## config.mk

```make
export PLATFORM = asap7
export DESIGN_NAME = wb_protocol_monitor
export DESIGN_NICKNAME = d
export VERILOG_FILES = /design/src/rtl/wb_protocol_monitor.sv
export SDC_FILE = /design/constraint.sdc
export NUM_CORES = 1
export LEC_CHECK = 0
export BUFFER_PORTS_ARGS = -buffer_cell BUFx2_ASAP7_75t_R
export CAP_MARGIN = 20
export CELL_PAD_IN_SITES_DETAIL_PLACEMENT = 0
export CELL_PAD_IN_SITES_GLOBAL_PLACEMENT = 1
export CORE_MARGIN = 1.5
export CORE_UTILIZATION = 48
export CORNER = BC
export CTS_CLUSTER_DIAMETER = 10
export DETAILED_ROUTE_END_ITERATION = 6
export GPL_TIMING_DRIVEN = 1
export PLACE_DENSITY_LB_ADDON = 0.15
export SETUP_SLACK_MARGIN = 20.0
export SYNTH_ARGS = -nofsm -noshare
export SYNTH_HDL_FRONTEND = slang
export SYNTH_SLANG_ARGS = --single-unit
```

## constraint.sdc

```tcl
# times in ps, capacitances in fF
create_clock -name clk_i -period 348 [get_ports clk_i]
set_clock_uncertainty 10 [all_clocks]
set_input_delay 69.6 -clock clk_i [delete_from_list [all_inputs] [get_ports clk_i]]
set_output_delay 69.6 -clock clk_i [all_outputs]
set_load 5 [all_outputs]
```

## src/rtl/wb_protocol_monitor.sv

```systemverilog
// wb_protocol_monitor: passive Wishbone pipelined-bus checker with sticky violation flags and traffic counters
module wb_protocol_monitor #(
  parameter int ADDR_WIDTH = 16,
  parameter int DATA_WIDTH = 32,
  parameter int GRANULE = 8,
  parameter int MAX_OUTSTANDING = 4,
  parameter int TIMEOUT_CYCLES = 16,
  parameter int CNT_WIDTH = 16,
  parameter logic [6:0] CHECK_EN = 7'h7F,
  localparam int SEL_WIDTH = DATA_WIDTH / GRANULE,
  localparam int OW = $clog2(MAX_OUTSTANDING + 1)
) (
  input  logic                  clk_i,
  input  logic                  rst_i,
  input  logic                  cyc_i,
  input  logic                  stb_i,
  input  logic                  we_i,
  input  logic [ADDR_WIDTH-1:0] adr_i,
  input  logic [DATA_WIDTH-1:0] dat_i,
  input  logic [SEL_WIDTH-1:0]  sel_i,
  input  logic                  ack_o,
  input  logic                  err_o,
  input  logic                  stall_o,
  input  logic                  clear_i,
  output logic [6:0]            viol_o,
  output logic                  viol_pulse_o,
  output logic [2:0]            first_viol_o,
  output logic [OW-1:0]         outstanding_o,
  output logic [CNT_WIDTH-1:0]  xfer_cnt_o,
  output logic [CNT_WIDTH-1:0]  err_cnt_o,
  output logic [CNT_WIDTH-1:0]  stall_cnt_o
);
  localparam int TW = $clog2(TIMEOUT_CYCLES + 1);
  localparam logic [OW-1:0] MAX = OW'(MAX_OUTSTANDING);
  typedef enum logic [1:0] {IDLE, ACTIVE, WAIT} state_t;
  state_t state, state_nx;
  logic [OW-1:0] cnt_nx;
  logic [TW-1:0] tmr;
  logic acc, rsp, stalled, stalled_q, we_q;
  logic [ADDR_WIDTH-1:0] adr_q;
  logic [DATA_WIDTH-1:0] dat_q;
  logic [SEL_WIDTH-1:0] sel_q;
  logic [6:0] raw, v;
  logic [2:0] idx;
  assign acc = cyc_i & stb_i & ~stall_o;
  assign rsp = ack_o | err_o;
  assign stalled = cyc_i & stb_i & stall_o;
  always_comb begin
    cnt_nx = !cyc_i ? '0
           : (acc && !rsp && outstanding_o != MAX) ? outstanding_o + 1'b1
           : (rsp && !acc && outstanding_o != '0) ? outstanding_o - 1'b1
           : outstanding_o;
    state_nx = !cyc_i ? IDLE : cnt_nx != '0 ? WAIT : ACTIVE;
    raw[0] = ack_o & err_o;
    raw[1] = rsp & (outstanding_o == '0 | ~cyc_i);
    raw[2] = state == WAIT && !rsp && tmr == TW'(TIMEOUT_CYCLES - 1);
    raw[3] = stb_i & ~cyc_i;
    raw[4] = ~cyc_i & (outstanding_o != '0);
    raw[5] = stalled & stalled_q & ({adr_i, we_i, dat_i, sel_i} != {adr_q, we_q, dat_q, sel_q});
    raw[6] = acc & (outstanding_o == MAX);
    v = raw & CHECK_EN;
    idx = '0;
    for (int i = 6; i >= 0; i--) if (v[i]) idx = 3'(i);
  end
  always_ff @(posedge clk_i) begin
    if (rst_i) begin
      state <= IDLE;
      outstanding_o <= '0;
      tmr <= '0;
      viol_o <= '0;
      viol_pulse_o <= 1'b0;
      first_viol_o <= '0;
      xfer_cnt_o <= '0;
      err_cnt_o <= '0;
      stall_cnt_o <= '0;
      stalled_q <= 1'b0;
      adr_q <= '0;
      we_q <= 1'b0;
      dat_q <= '0;
      sel_q <= '0;
    end else begin
      state <= state_nx;
      outstanding_o <= cnt_nx;
      // timer saturates at the deadline so the timeout is flagged only once per wait
      tmr <= (state != WAIT || state_nx != WAIT || rsp) ? '0
           : tmr == TW'(TIMEOUT_CYCLES) ? tmr : tmr + 1'b1;
      viol_o <= (clear_i ? '0 : viol_o) | v;
      viol_pulse_o <= |v;
      if (clear_i || viol_o == '0) first_viol_o <= idx;
      xfer_cnt_o <= clear_i ? '0 : xfer_cnt_o + CNT_WIDTH'(ack_o && ~&xfer_cnt_o);
      err_cnt_o <= clear_i ? '0 : err_cnt_o + CNT_WIDTH'(err_o && ~&err_cnt_o);
      stall_cnt_o <= clear_i ? '0 : stall_cnt_o + CNT_WIDTH'(stalled && ~&stall_cnt_o);
      stalled_q <= stalled;
      if (stalled) begin
        adr_q <= adr_i;
        we_q <= we_i;
        dat_q <= dat_i;
        sel_q <= sel_i;
      end
    end
  end
endmodule

```

==> summary.md, run 1 <==
| Metric | Value |
|---|---|
| Syn nets | 696 |
| Final Max Slew Viols | 0 |
| P_sw | 0.289 mW |
| Clock power share | 48.0% |
| Setup Viol. Count Final | 0 |
| Critical path's largest stage delay | 48 ps |
| Hold WC Path Type | in -> reg |
| Min cycle time layout | 261 ps |
| Post-CTS sizing | 0 |
| Fill cell count | 958 |
| Place WS | 80.1 ps |
| CP dominant cell by count | OR5x1 |
| Power consumption | 1.35 mW |
| Leakage power | 66.0 nW |
| Logic pwr share | 9.9% |
| Worst setup margin | 86.6 ps |
| Die Y | 16.5 um |
| Die area | 272 sq um |
| Pwr dens | 13200 nW/um^2 |
| Post-CTS Setup Repair Bufs | 0 |
| Sequential cell area | 35.9 sq um |
| Synth unique cells | 35 |
| CP max FO | 11 |
| Final hold violation count | 0 |
| Clk buf depth | 2 |
| Initial core utilization | 49.1% |
| Reg2reg start | xfer_cnt_o[4] |
| Row count | 49 |
| Slew margin rel. | 47.6% |
| GR Util M3 | 14.6% |
| M4 GRT Util | 3.02% |
| Final period util | 75.1% |
| Share of cells above drive strength 1 | 44.7% |
| Setup repair after global routing missed its margin | false |
| Worst Path Arrival | 306 ps |
| Gr busiest metal | M2 |
| CP max stage cell | DFFHQNx1 |
| Final RePlAce weighted congestion | 0.554 |
| Post-CTS Hold Buffers | 0 |
| Sequential share of power | 42.0% |
| Die span in x | 16.5 um |
| Slew @ Worst Pin | 168 ps |
| Sw Ratio | 21.4% |
| Peak supply drop | 5.88 mV |
| First-pass DRT Iterations | 2 |
| TritonCTS Buffers | 17 |
| Tot GR Track Use | 7.59% |
| Synth async-reset ratio | 0% |
| Final antenna-violating net count | 0 |
| Hold Crit Start | stb_i |
| Crit end category | flop |
| Setup crit start kind | flop |
| IO Count | 123 |
| Area Growth Syn to Fin | 17.1% |
| Worst setup path start | xfer_cnt_o[4] |
| Largest net degree at the start of global routing | 109 |
| Vias in the first global route | 5556 |
| GRT M2 Usage | 16.9% |
| Cell-internal power | 1.06 mW |
| Worst skew pair latency | 62 ps |
| DP Cell Count | 822 |
| Clk slew on worst S/H paths | 11 ps |
| Via Count | 5821 |
| Cell family with most CP delay | simple AND/OR/NAND/NOR gates |
| Residual DRC | 0 |
| Cell Chain, Critical Path | OR5x1 > OR5x1 > NAND3x1 > OR3x4 > XNOR2x2 > AND2x2 |
| Ys flop type | DFFHQNx1 |
| WHS | 19.2 ps |
| Setup TNS | 0 ps |
| Post-DP HPWL | 1260 um |
| Vias per cell | 6.82 |
| Clock root buffer | BUFx4 |
| F_max | 3830 MHz |
| Mapped Area | 87.3 sq um |
| CTS tree | built |
| Num Clock Sinks | 123 |
| Number of diodes | 0 |
| Maxcap violations | 0 |
| Avg Cell Area, Syn | 0.137 sq um |
| First-pass GRT wire length | 2670 um |
| Synth warn | 1 |
| WL/cell | 1.97 um |
| Area of the multi-input gates | 45.4 sq um |
| Buffers on Ports | 122 |
| Bufs and invs on worst path | 0 |
| Total core area | 178 sq um |
| H-tree levels | 4 |
| Routed WL | 1680 um |
| Mapped Cells | 635 |
| Crit Path Class | reg -> reg |
| Total grt overflow | 0 |
| DRT iter0 DRCs | 226 |
| Register area share after synthesis | 41.1% |
| Non-filler cells, final | 854 |
| WP data required | 393 ps |
| Final net count | 804 |
| Status | complete, no violations |
| Number of synthesized register bits | 123 |
-- flip-flops by register name (all words and copies together) (netlist names), 2 cells and up --
name	count
dat_q	32
adr_q	16
err_cnt_o	16
stall_cnt_o	16
xfer_cnt_o	16
viol_o	7
tmr	5
sel_q	4
first_viol_o	3
outstanding_o	3
state	2
-- per-stage QoR --
step	cell area [sq um]	utilization (%)
after floorplan	87.3	-
after detailed placement	96.5	54.3
after CTS	102	57.4
final	102	57.4
after global routing	102	57.4
after global placement	96.5	54.3
-- worst paths after layout --
kind	endpoint	slack [ps]	depth (start not counted)
setup / recovery	xfer_cnt_o[10]	87	6
hold / removal	viol_o[3]	19	2
setup reg to reg	xfer_cnt_o[10]	87	6
hold reg to reg	viol_o[6]	29	1
-- synth_stat cells, types with 3 or more instances --
| library cell | n | share of area [%] |
|---|---|---|
| OR4x1 | 17 | 2.0 |
| NAND3x1 | 3 | 0.55 |
| NAND2x1 | 68 | 6.8 |
| INVx1 | 72 | 3.6 |
| AO22x1 | 3 | 0.45 |
| OR3x4 | 3 | 0.45 |
| OR3x1 | 14 | 1.4 |
| OAI21x1 | 28 | 3.7 |
| AND4x1 | 4 | 0.47 |
| AO21x1 | 9 | 0.90 |
| AND2x2 | 22 | 2.2 |
| OAI22x1 | 7 | 1.2 |
| BUFx2 | 33 | 2.8 |
| DFFHQNx1 | 123 | 41 |
| OA211x2 | 70 | 9.4 |
| AND3x1 | 23 | 2.3 |
| OA21x2 | 7 | 0.82 |
| AOI21x1 | 3 | 0.40 |
| OR2x2 | 12 | 1.2 |
| XNOR2x2 | 60 | 11 |
| NOR2x1 | 19 | 1.9 |
| NOR3x1 | 4 | 0.74 |
| OR5x1 | 15 | 2.0 |
-- cell type report --
cell class,instances,area share [%]
repair buffers,125,9.02
clock inverters,2,0.143
inverters,72,3.08
clock buffers,30,5.38
well taps,98,2.80
multi-input cells,404,44.5
flip-flops and latches,123,35.1
-- cells in the final DEF, fill, tap and decap left out, drive strengths merged, types with 2 or more instances in the layout --
cell type | netlist | routed
AND2 | 22 | 22
OAI21 | 28 | 28
AND4 | 4 | 4
AO22 | 3 | 3
OR5 | 15 | 15
DFFHQN | 123 | 123
XNOR2 | 62 | 62
OR4 | 19 | 19
NAND2 | 69 | 69
OR3 | 17 | 17
OA211 | 70 | 70
NAND3 | 3 | 3
AND3 | 23 | 23
AOI21 | 3 | 3
OR2 | 14 | 14
OAI22 | 7 | 7
INV | 72 | 74
OA21 | 7 | 7
AO21 | 9 | 9
NOR3 | 4 | 4
BUF | 36 | 155
NOR2 | 19 | 19
AO32 | 2 | 2
-- cell families (layout without fill, tap and decap cells) --
group           count (synthesis)  count (layout)  synth area share, %
buf+inv                       108             229                 6.83
compound gates                132             132                 17.7
simple gates                  209             209                 22.7
fa+ha+maj                       1               1                0.150
xor+xnor                       62              62                 11.4
flops                         123             123                 41.1
-- per-layer routing --
| metal | up-vias | wire length, um |
|---|---|---|
| M2 | 3086 | 689 |
| M4 | 80 | 125 |
| M1 | 2380 | - |
| M7 | - | 0 |
| M3 | 275 | 776 |
| M5 | 0 | 90 |
| M6 | 0 | 0 |
-- worst reg2reg max path: cells and delay by family (launching register included) --
family / cells / stage delay (ps)
simple gates: 5 / 176
flops: 1 / 48
xor+xnor: 1 / 22
-- power by group through the flow --
stage | clock (mW) | sequential [mW] | combinational, mW
global placement | 0 | 0.582 | 0.132
global route | 0.672 | 0.568 | 0.140
floorplan | 0 | 0.581 | 0.104
CTS | 0.655 | 0.568 | 0.134
detailed placement | 0 | 0.583 | 0.133
finish | 0.649 | 0.567 | 0.134
Note: power is estimated with default switching activity, not from simulation.
==> run 2, diff against run 1 <==
Settings changed: CORE_UTILIZATION 48 to 41.
Clock period 348 ps to 220 ps, I/O delays scaled along.
==> run 2 against run 1 <==
Against the previous run: core utilization decreased by 0.45 points; sequential cell count unchanged; via count increased by 14%; first-iteration DRC count decreased by 31%; register-to-register slack got worse by 86 ps; sequential power increased by 58%; sequential share of layout area decreased by 4.8 points; die area increased by 14%; global-route usage decreased by 0.23 points; fmax increased by 19%.
==> summary.md, run 2 (synthesis results as in run 1) <==
| Metric | Value |
|---|---|
| Die area | 309 sq um |
| CP max FO | 5 |
| Cell Chain, Critical Path | OR5x1 > OR5x1 > NAND3x1 > BUFx6f > OR4x2 > XNOR2x1 > AND2x2 |
| Sequential cell area | 35.9 sq um |
| Via Count | 6629 |
| Routed M2 length | 788 um |
| Crit Path Class | reg -> reg |
| Max reg flops | 32 |
| Commonest cells after routing, fill and taps aside | BUFx2 (149), BUFx3 (137), DFFHQNx1 (120), OA211x2 (70), NAND2x1 (68) |
| Hold WC Path Type | in -> reg |
| CP max stage cell | OR5x1 |
| Final Max Slew Viols | 0 |
| Cell-internal power | 1.69 mW |
| Fill cell count | 1099 |
| Vias per cell | 6.40 |
| Logic pwr share | 11.5% |
| Initial core utilization | 42.0% |
| WHS | 6.78 ps |
| Area of the multi-input gates | 45.6 sq um |
| Total grt overflow | 0 |
| Routed wl M3 | 905 um |
| F_max | 4560 MHz |
| Clk buf depth | 2 |
| TritonCTS Buffers | 17 |
| WP data required | 264 ps |
| Share of cells above drive strength 1 | 57.5% |
| Buffers on Ports | 122 |
| Cell family with most CP delay | simple AND/OR/NAND/NOR gates |
| DRT iter0 DRCs | 157 |
| Total length of routed M4 wires | 108 um |
| Setup TNS | 0 ps |
| Final hold violation count | 0 |
| Final RePlAce weighted congestion | 0.553 |
| Row count | 53 |
| Min cycle time layout | 219 ps |
| Final net count | 977 |
| Final Util | 57.0% |
| Largest net degree at the start of global routing | 49 |
| Clock power share | 47.1% |
| Sw Ratio | 21.9% |
| Area Growth Syn to Fin | 35.7% |
| Final antenna-violating net count | 0 |
| Worst skew pair latency | 61 ps |
| First-pass GRT wire length | 2970 um |
| Peak supply drop | 6.82 mV |
| Slew @ Worst Pin | 69.9 ps |
| CTS tree | built |
| Setup repair after global routing missed its margin | true |
| Place WS | -8.80 ps |
| Maxcap violations | 0 |
| Routed WL | 1880 um |
| P_sw | 0.474 mW |
| Setup crit start kind | flop |
| Post-DP HPWL | 1390 um |
| Reg with most FFs | dat_q |
| Num Clock Sinks | 123 |
| Bufs and invs on worst path | 1 |
| CP dominant cell by count | OR5x1 |
| Pwr dens | 18300 nW/um^2 |
| Sequential share of power | 41.4% |
| Number of diodes | 0 |
| Slew margin rel. | 78.2% |
| H-tree levels | 4 |
| Tot GR Track Use | 7.36% |
| Die span in x | 17.6 um |
| IO Count | 123 |
| Worst Path Arrival | 263 ps |
| First-pass DRT Iterations | 3 |
| Leakage power | 89.2 nW |
| Leading cell type in the layout, fill and taps excluded | BUFx2 |
| Status | complete, no violations |
| Clock root buffer | BUFx4 |
| Critical path's largest stage delay | 40 ps |
| Worst setup margin | 0.839 ps |
| WL/cell | 1.81 um |
| Total core area | 208 sq um |
| Vias in the first global route | 6417 |
| Final period util | 99.6% |
| Setup Viol. Count Final | 0 |
| Residual DRC | 0 |
| Crit end category | flop |
| Clk slew on worst S/H paths | 11 ps |
| Die Y | 17.6 um |
run 2: power groups by stage:
| stage | Clock [mW] | Combinational, mW | Sequential, mW |
|---|---|---|---|
| 2_1_floorplan | 0 | 0.167 | 0.919 |
| 3_3_place_gp | 0 | 0.219 | 0.921 |
| 3_5_place_dp | 0 | 0.221 | 0.921 |
| 4_1_cts | 1.03 | 0.248 | 0.897 |
| 5_1_grt | 1.06 | 0.258 | 0.897 |
| 6_report | 1.02 | 0.248 | 0.896 |
run 2: layer usage:
metal | track usage [%] | part of all wire [%]
M7 | 0 | 0
M6 | 0 | 0
M5 | 2.24 | 4.0
M4 | 2.34 | 5.8
M3 | 14.7 | 48
M2 | 16.6 | 42
run 2: final timing paths:
path            startpoint  slack (ps)             to  depth (start not counted)
max          xfer_cnt_o[4]         0.8  xfer_cnt_o[6]                          7
min                  stb_i           7      viol_o[3]                          3
max reg2reg  xfer_cnt_o[4]         0.8  xfer_cnt_o[6]                          7
min reg2reg      viol_o[6]          28      viol_o[6]                          1
run 2: layout make-up:
class | instances | area share [%]
clock buffers | 29 | 4.51
clock inverters | 3 | 0.185
inverters | 72 | 2.87
multi-input cells | 404 | 38.5
flip-flops and latches | 123 | 30.3
well taps | 106 | 2.61
repair buffers | 298 | 21.0
run 2: timing repair:
item,in CTS,in global routing
endpoints found under the setup margin,43,64
hold buffers,56,0
resized for setup,24,50
cloned,0,0
endpoints found under the hold margin,56,0
setup buffers,27,22
pin swaps,22,14
run 2: tightest hold or removal path: stages:
cell	delay, ps
BUFx2	13
BUFx3	14
AO32x1	17
run 2: through the flow:
stage / cell area [sq um] / power [mW] / cells
global route: 118 / 2.21 / 1035
finish: 118 / 2.16 / 1035
floorplan: 87.8 / 1.09 / 635
CTS: 116 / 2.17 / 1013
global placement: 103 / 1.14 / 898
detailed placement: 103 / 1.14 / 898
==> run 3, diff against run 2 <==
Settings changed: SETUP_SLACK_MARGIN 20.0 to 15.0.
==> run 3 against run 2 <==
Against the previous run: core utilization decreased by 0.77 points; critical path depth fell by 1; clock-buffer cell count stayed put; sequential share of layout area grew 0.40 points; register-to-register slack better by 4 ps; global-route usage is 0.054 points lower; sequential power hardly changed; total power grew 9.1%; non-clock buffer count decreased by 22; worst setup slack improved by 4.1 ps; critical path type unchanged; largest cell class unchanged; largest power group unchanged.
==> summary.md, run 3 (synthesis results as in run 1) <==
| Metric | Value |
|---|---|
| Initial core utilization | 42.0% |
| WL/cell | 1.84 um |
| Residual DRC | 0 |
| DRT iter0 DRCs | 99 |
| Pwr dens | 20200 nW/um^2 |
| Sequential cell area | 35.9 sq um |
| Final net count | 955 |
| Die Y | 17.6 um |
| R2r worst-path depth | 6 |
| Final antenna-violating net count | 0 |
| WP data required | 262 ps |
| Crit Path Class | reg -> reg |
| Setup repair after global routing missed its margin | true |
| Fill cell count | 1070 |
| Die area | 309 sq um |
| Slew margin rel. | 80.2% |
| Leakage power | 85.1 nW |
| Total core area | 208 sq um |
| Place WS | -7.61 ps |
| Peak supply drop | 7.24 mV |
| Hold WC Path Type | in -> reg |
| Clock root buffer | BUFx4 |
| Leading cell type in the layout, fill and taps excluded | BUFx2 |
| Via Count | 6581 |
| Crit end category | flop |
| Min cycle time layout | 215 ps |
| Worst setup path start | xfer_cnt_o[7] |
| Final instance area | 117 sq um |
| R2R Setup Slk | 5 ps |
| Worst setup margin | 4.96 ps |
| First-pass GRT wire length | 2950 um |
| Vias per cell | 6.50 |
| Reg2reg start | xfer_cnt_o[7] |
| Worst skew pair latency | 62 ps |
| Maxcap violations | 0 |
| CP max FO | 5 |
| Cell Chain, Critical Path | OR5x1 > OR5x1 > NAND3x1 > OR3x4 > XNOR2x2 > AND2x2 |
| Vias in the first global route | 6350 |
| Number of diodes | 0 |
| Area Growth Syn to Fin | 33.9% |
| Clk slew on worst S/H paths | 13 ps |
| Routed M2 length | 762 um |
| TritonCTS Buffers | 17 |
| Setup Viol. Count Final | 0 |
| Cell family with most CP delay | simple AND/OR/NAND/NOR gates |
| Area of the multi-input gates | 45.6 sq um |
| Worst Path Arrival | 257 ps |
| Setup crit start kind | flop |
| Setup TNS | 0 ps |
| Final hold violation count | 0 |
| DP Area | 103 sq um |
| Routed WL | 1870 um |
| Critical path's largest stage delay | 40 ps |
| Final period util | 97.7% |
| Largest net degree at the start of global routing | 54 |
| Crit path to | xfer_cnt_o[10] |
| Slew @ Worst Pin | 63.3 ps |
| Post-DP HPWL | 1390 um |
| Commonest cells after routing, fill and taps aside | BUFx2 (169), DFFHQNx1 (121), BUFx3 (99), OA211x2 (70), NAND2x1 (68) |
| H-tree levels | 4 |
| CP max stage cell | OR5x1 |
| Total grt overflow | 0 |
| Die span in x | 17.6 um |
| Final Util | 56.2% |
| Reg with most FFs | dat_q |
| IO Count | 123 |
| CP dominant cell by count | OR5x1 |
| Final RePlAce weighted congestion | 0.550 |
| Clk buf depth | 2 |
| Status | complete, no violations |
| F_max | 4650 MHz |
| Max reg flops | 32 |
| Worst r2r dst | xfer_cnt_o[10] |
| Row count | 53 |
| First-pass DRT Iterations | 4 |
| Routed wl M3 | 911 um |
| Bufs and invs on worst path | 0 |
| Num Clock Sinks | 123 |
| Total length of routed M4 wires | 114 um |
| CTS tree | built |
| Buffers on Ports | 122 |
| Tot GR Track Use | 7.31% |
| Final Max Slew Viols | 0 |
| Worst Hold Depth | 3 |
| Total stage count of the critical path | 6 |
| Share of cells above drive strength 1 | 55.1% |
[run 3: cell types whose count changed in the layout (fill, tap and decap cells not counted), sizes merged]
| cell | delta |
|---|---|
| BUF | -22 |
[run 3: stage by stage]
step                      hold WS (ps)  cells  power (mW)
final                             5.70   1013        2.36
after global routing              2.43   1013        2.41
after detailed placement          28.4    894        1.14
after floorplan                   26.4    635        1.09
after global placement            27.7    894        1.14
after CTS                         3.69    995        2.37
[run 3: layout make-up]
cell class                      count  area share, %
Timing Repair Buffer              276           19.1
Tap cell                          106           2.65
Clock buffer                       29           5.58
Inverter                           72           2.76
Sequential cell                   123           30.7
Multi-Input combinational cell    404           39.0
Clock inverter                      3          0.212
[run 3: power breakdown]
part	switching [mW]	internal (mW)	leakage, nW
clock network	0.372	0.842	6.47
registers	0.0198	0.876	20.2
logic	0.103	0.145	58.4
[run 3: timing repair]
item,CTS,global route
pin swaps,15,13
endpoints found under the setup margin,29,42
cloned,0,0
setup buffers,13,18
hold endpoints to repair,55,0
hold buffers,56,0
gates resized for setup,3,24
[run 3: worst min path at each step]
stage / to / start
after global routing: dat_q[12] / dat_i[12]
after detailed placement: viol_o[6] / viol_o[6]
final: we_q / we_i
after global placement: viol_o[6] / viol_o[6]
after CTS: we_q / we_i
after floorplan: viol_o[6] / viol_o[6]
[run 3: worst reg2reg max path, stage by stage, from the launching register on]
cell and delay [ps]:
DFFHQNx1 37, OR5x1 40, OR5x1 38, NAND3x1 22, OR3x4 24, XNOR2x2 21
AND2x2 14
[run 3: routing by layer]
metal  global-route usage [%]  share of wire, %  up-vias
M3                       14.7                49      299
M6                          0                 0        0
M5                       2.53               4.1        0
M2                       16.2                41     3521
M4                       2.12               6.1       80
M1                          -                 -     2681
M7                          0                 0        -
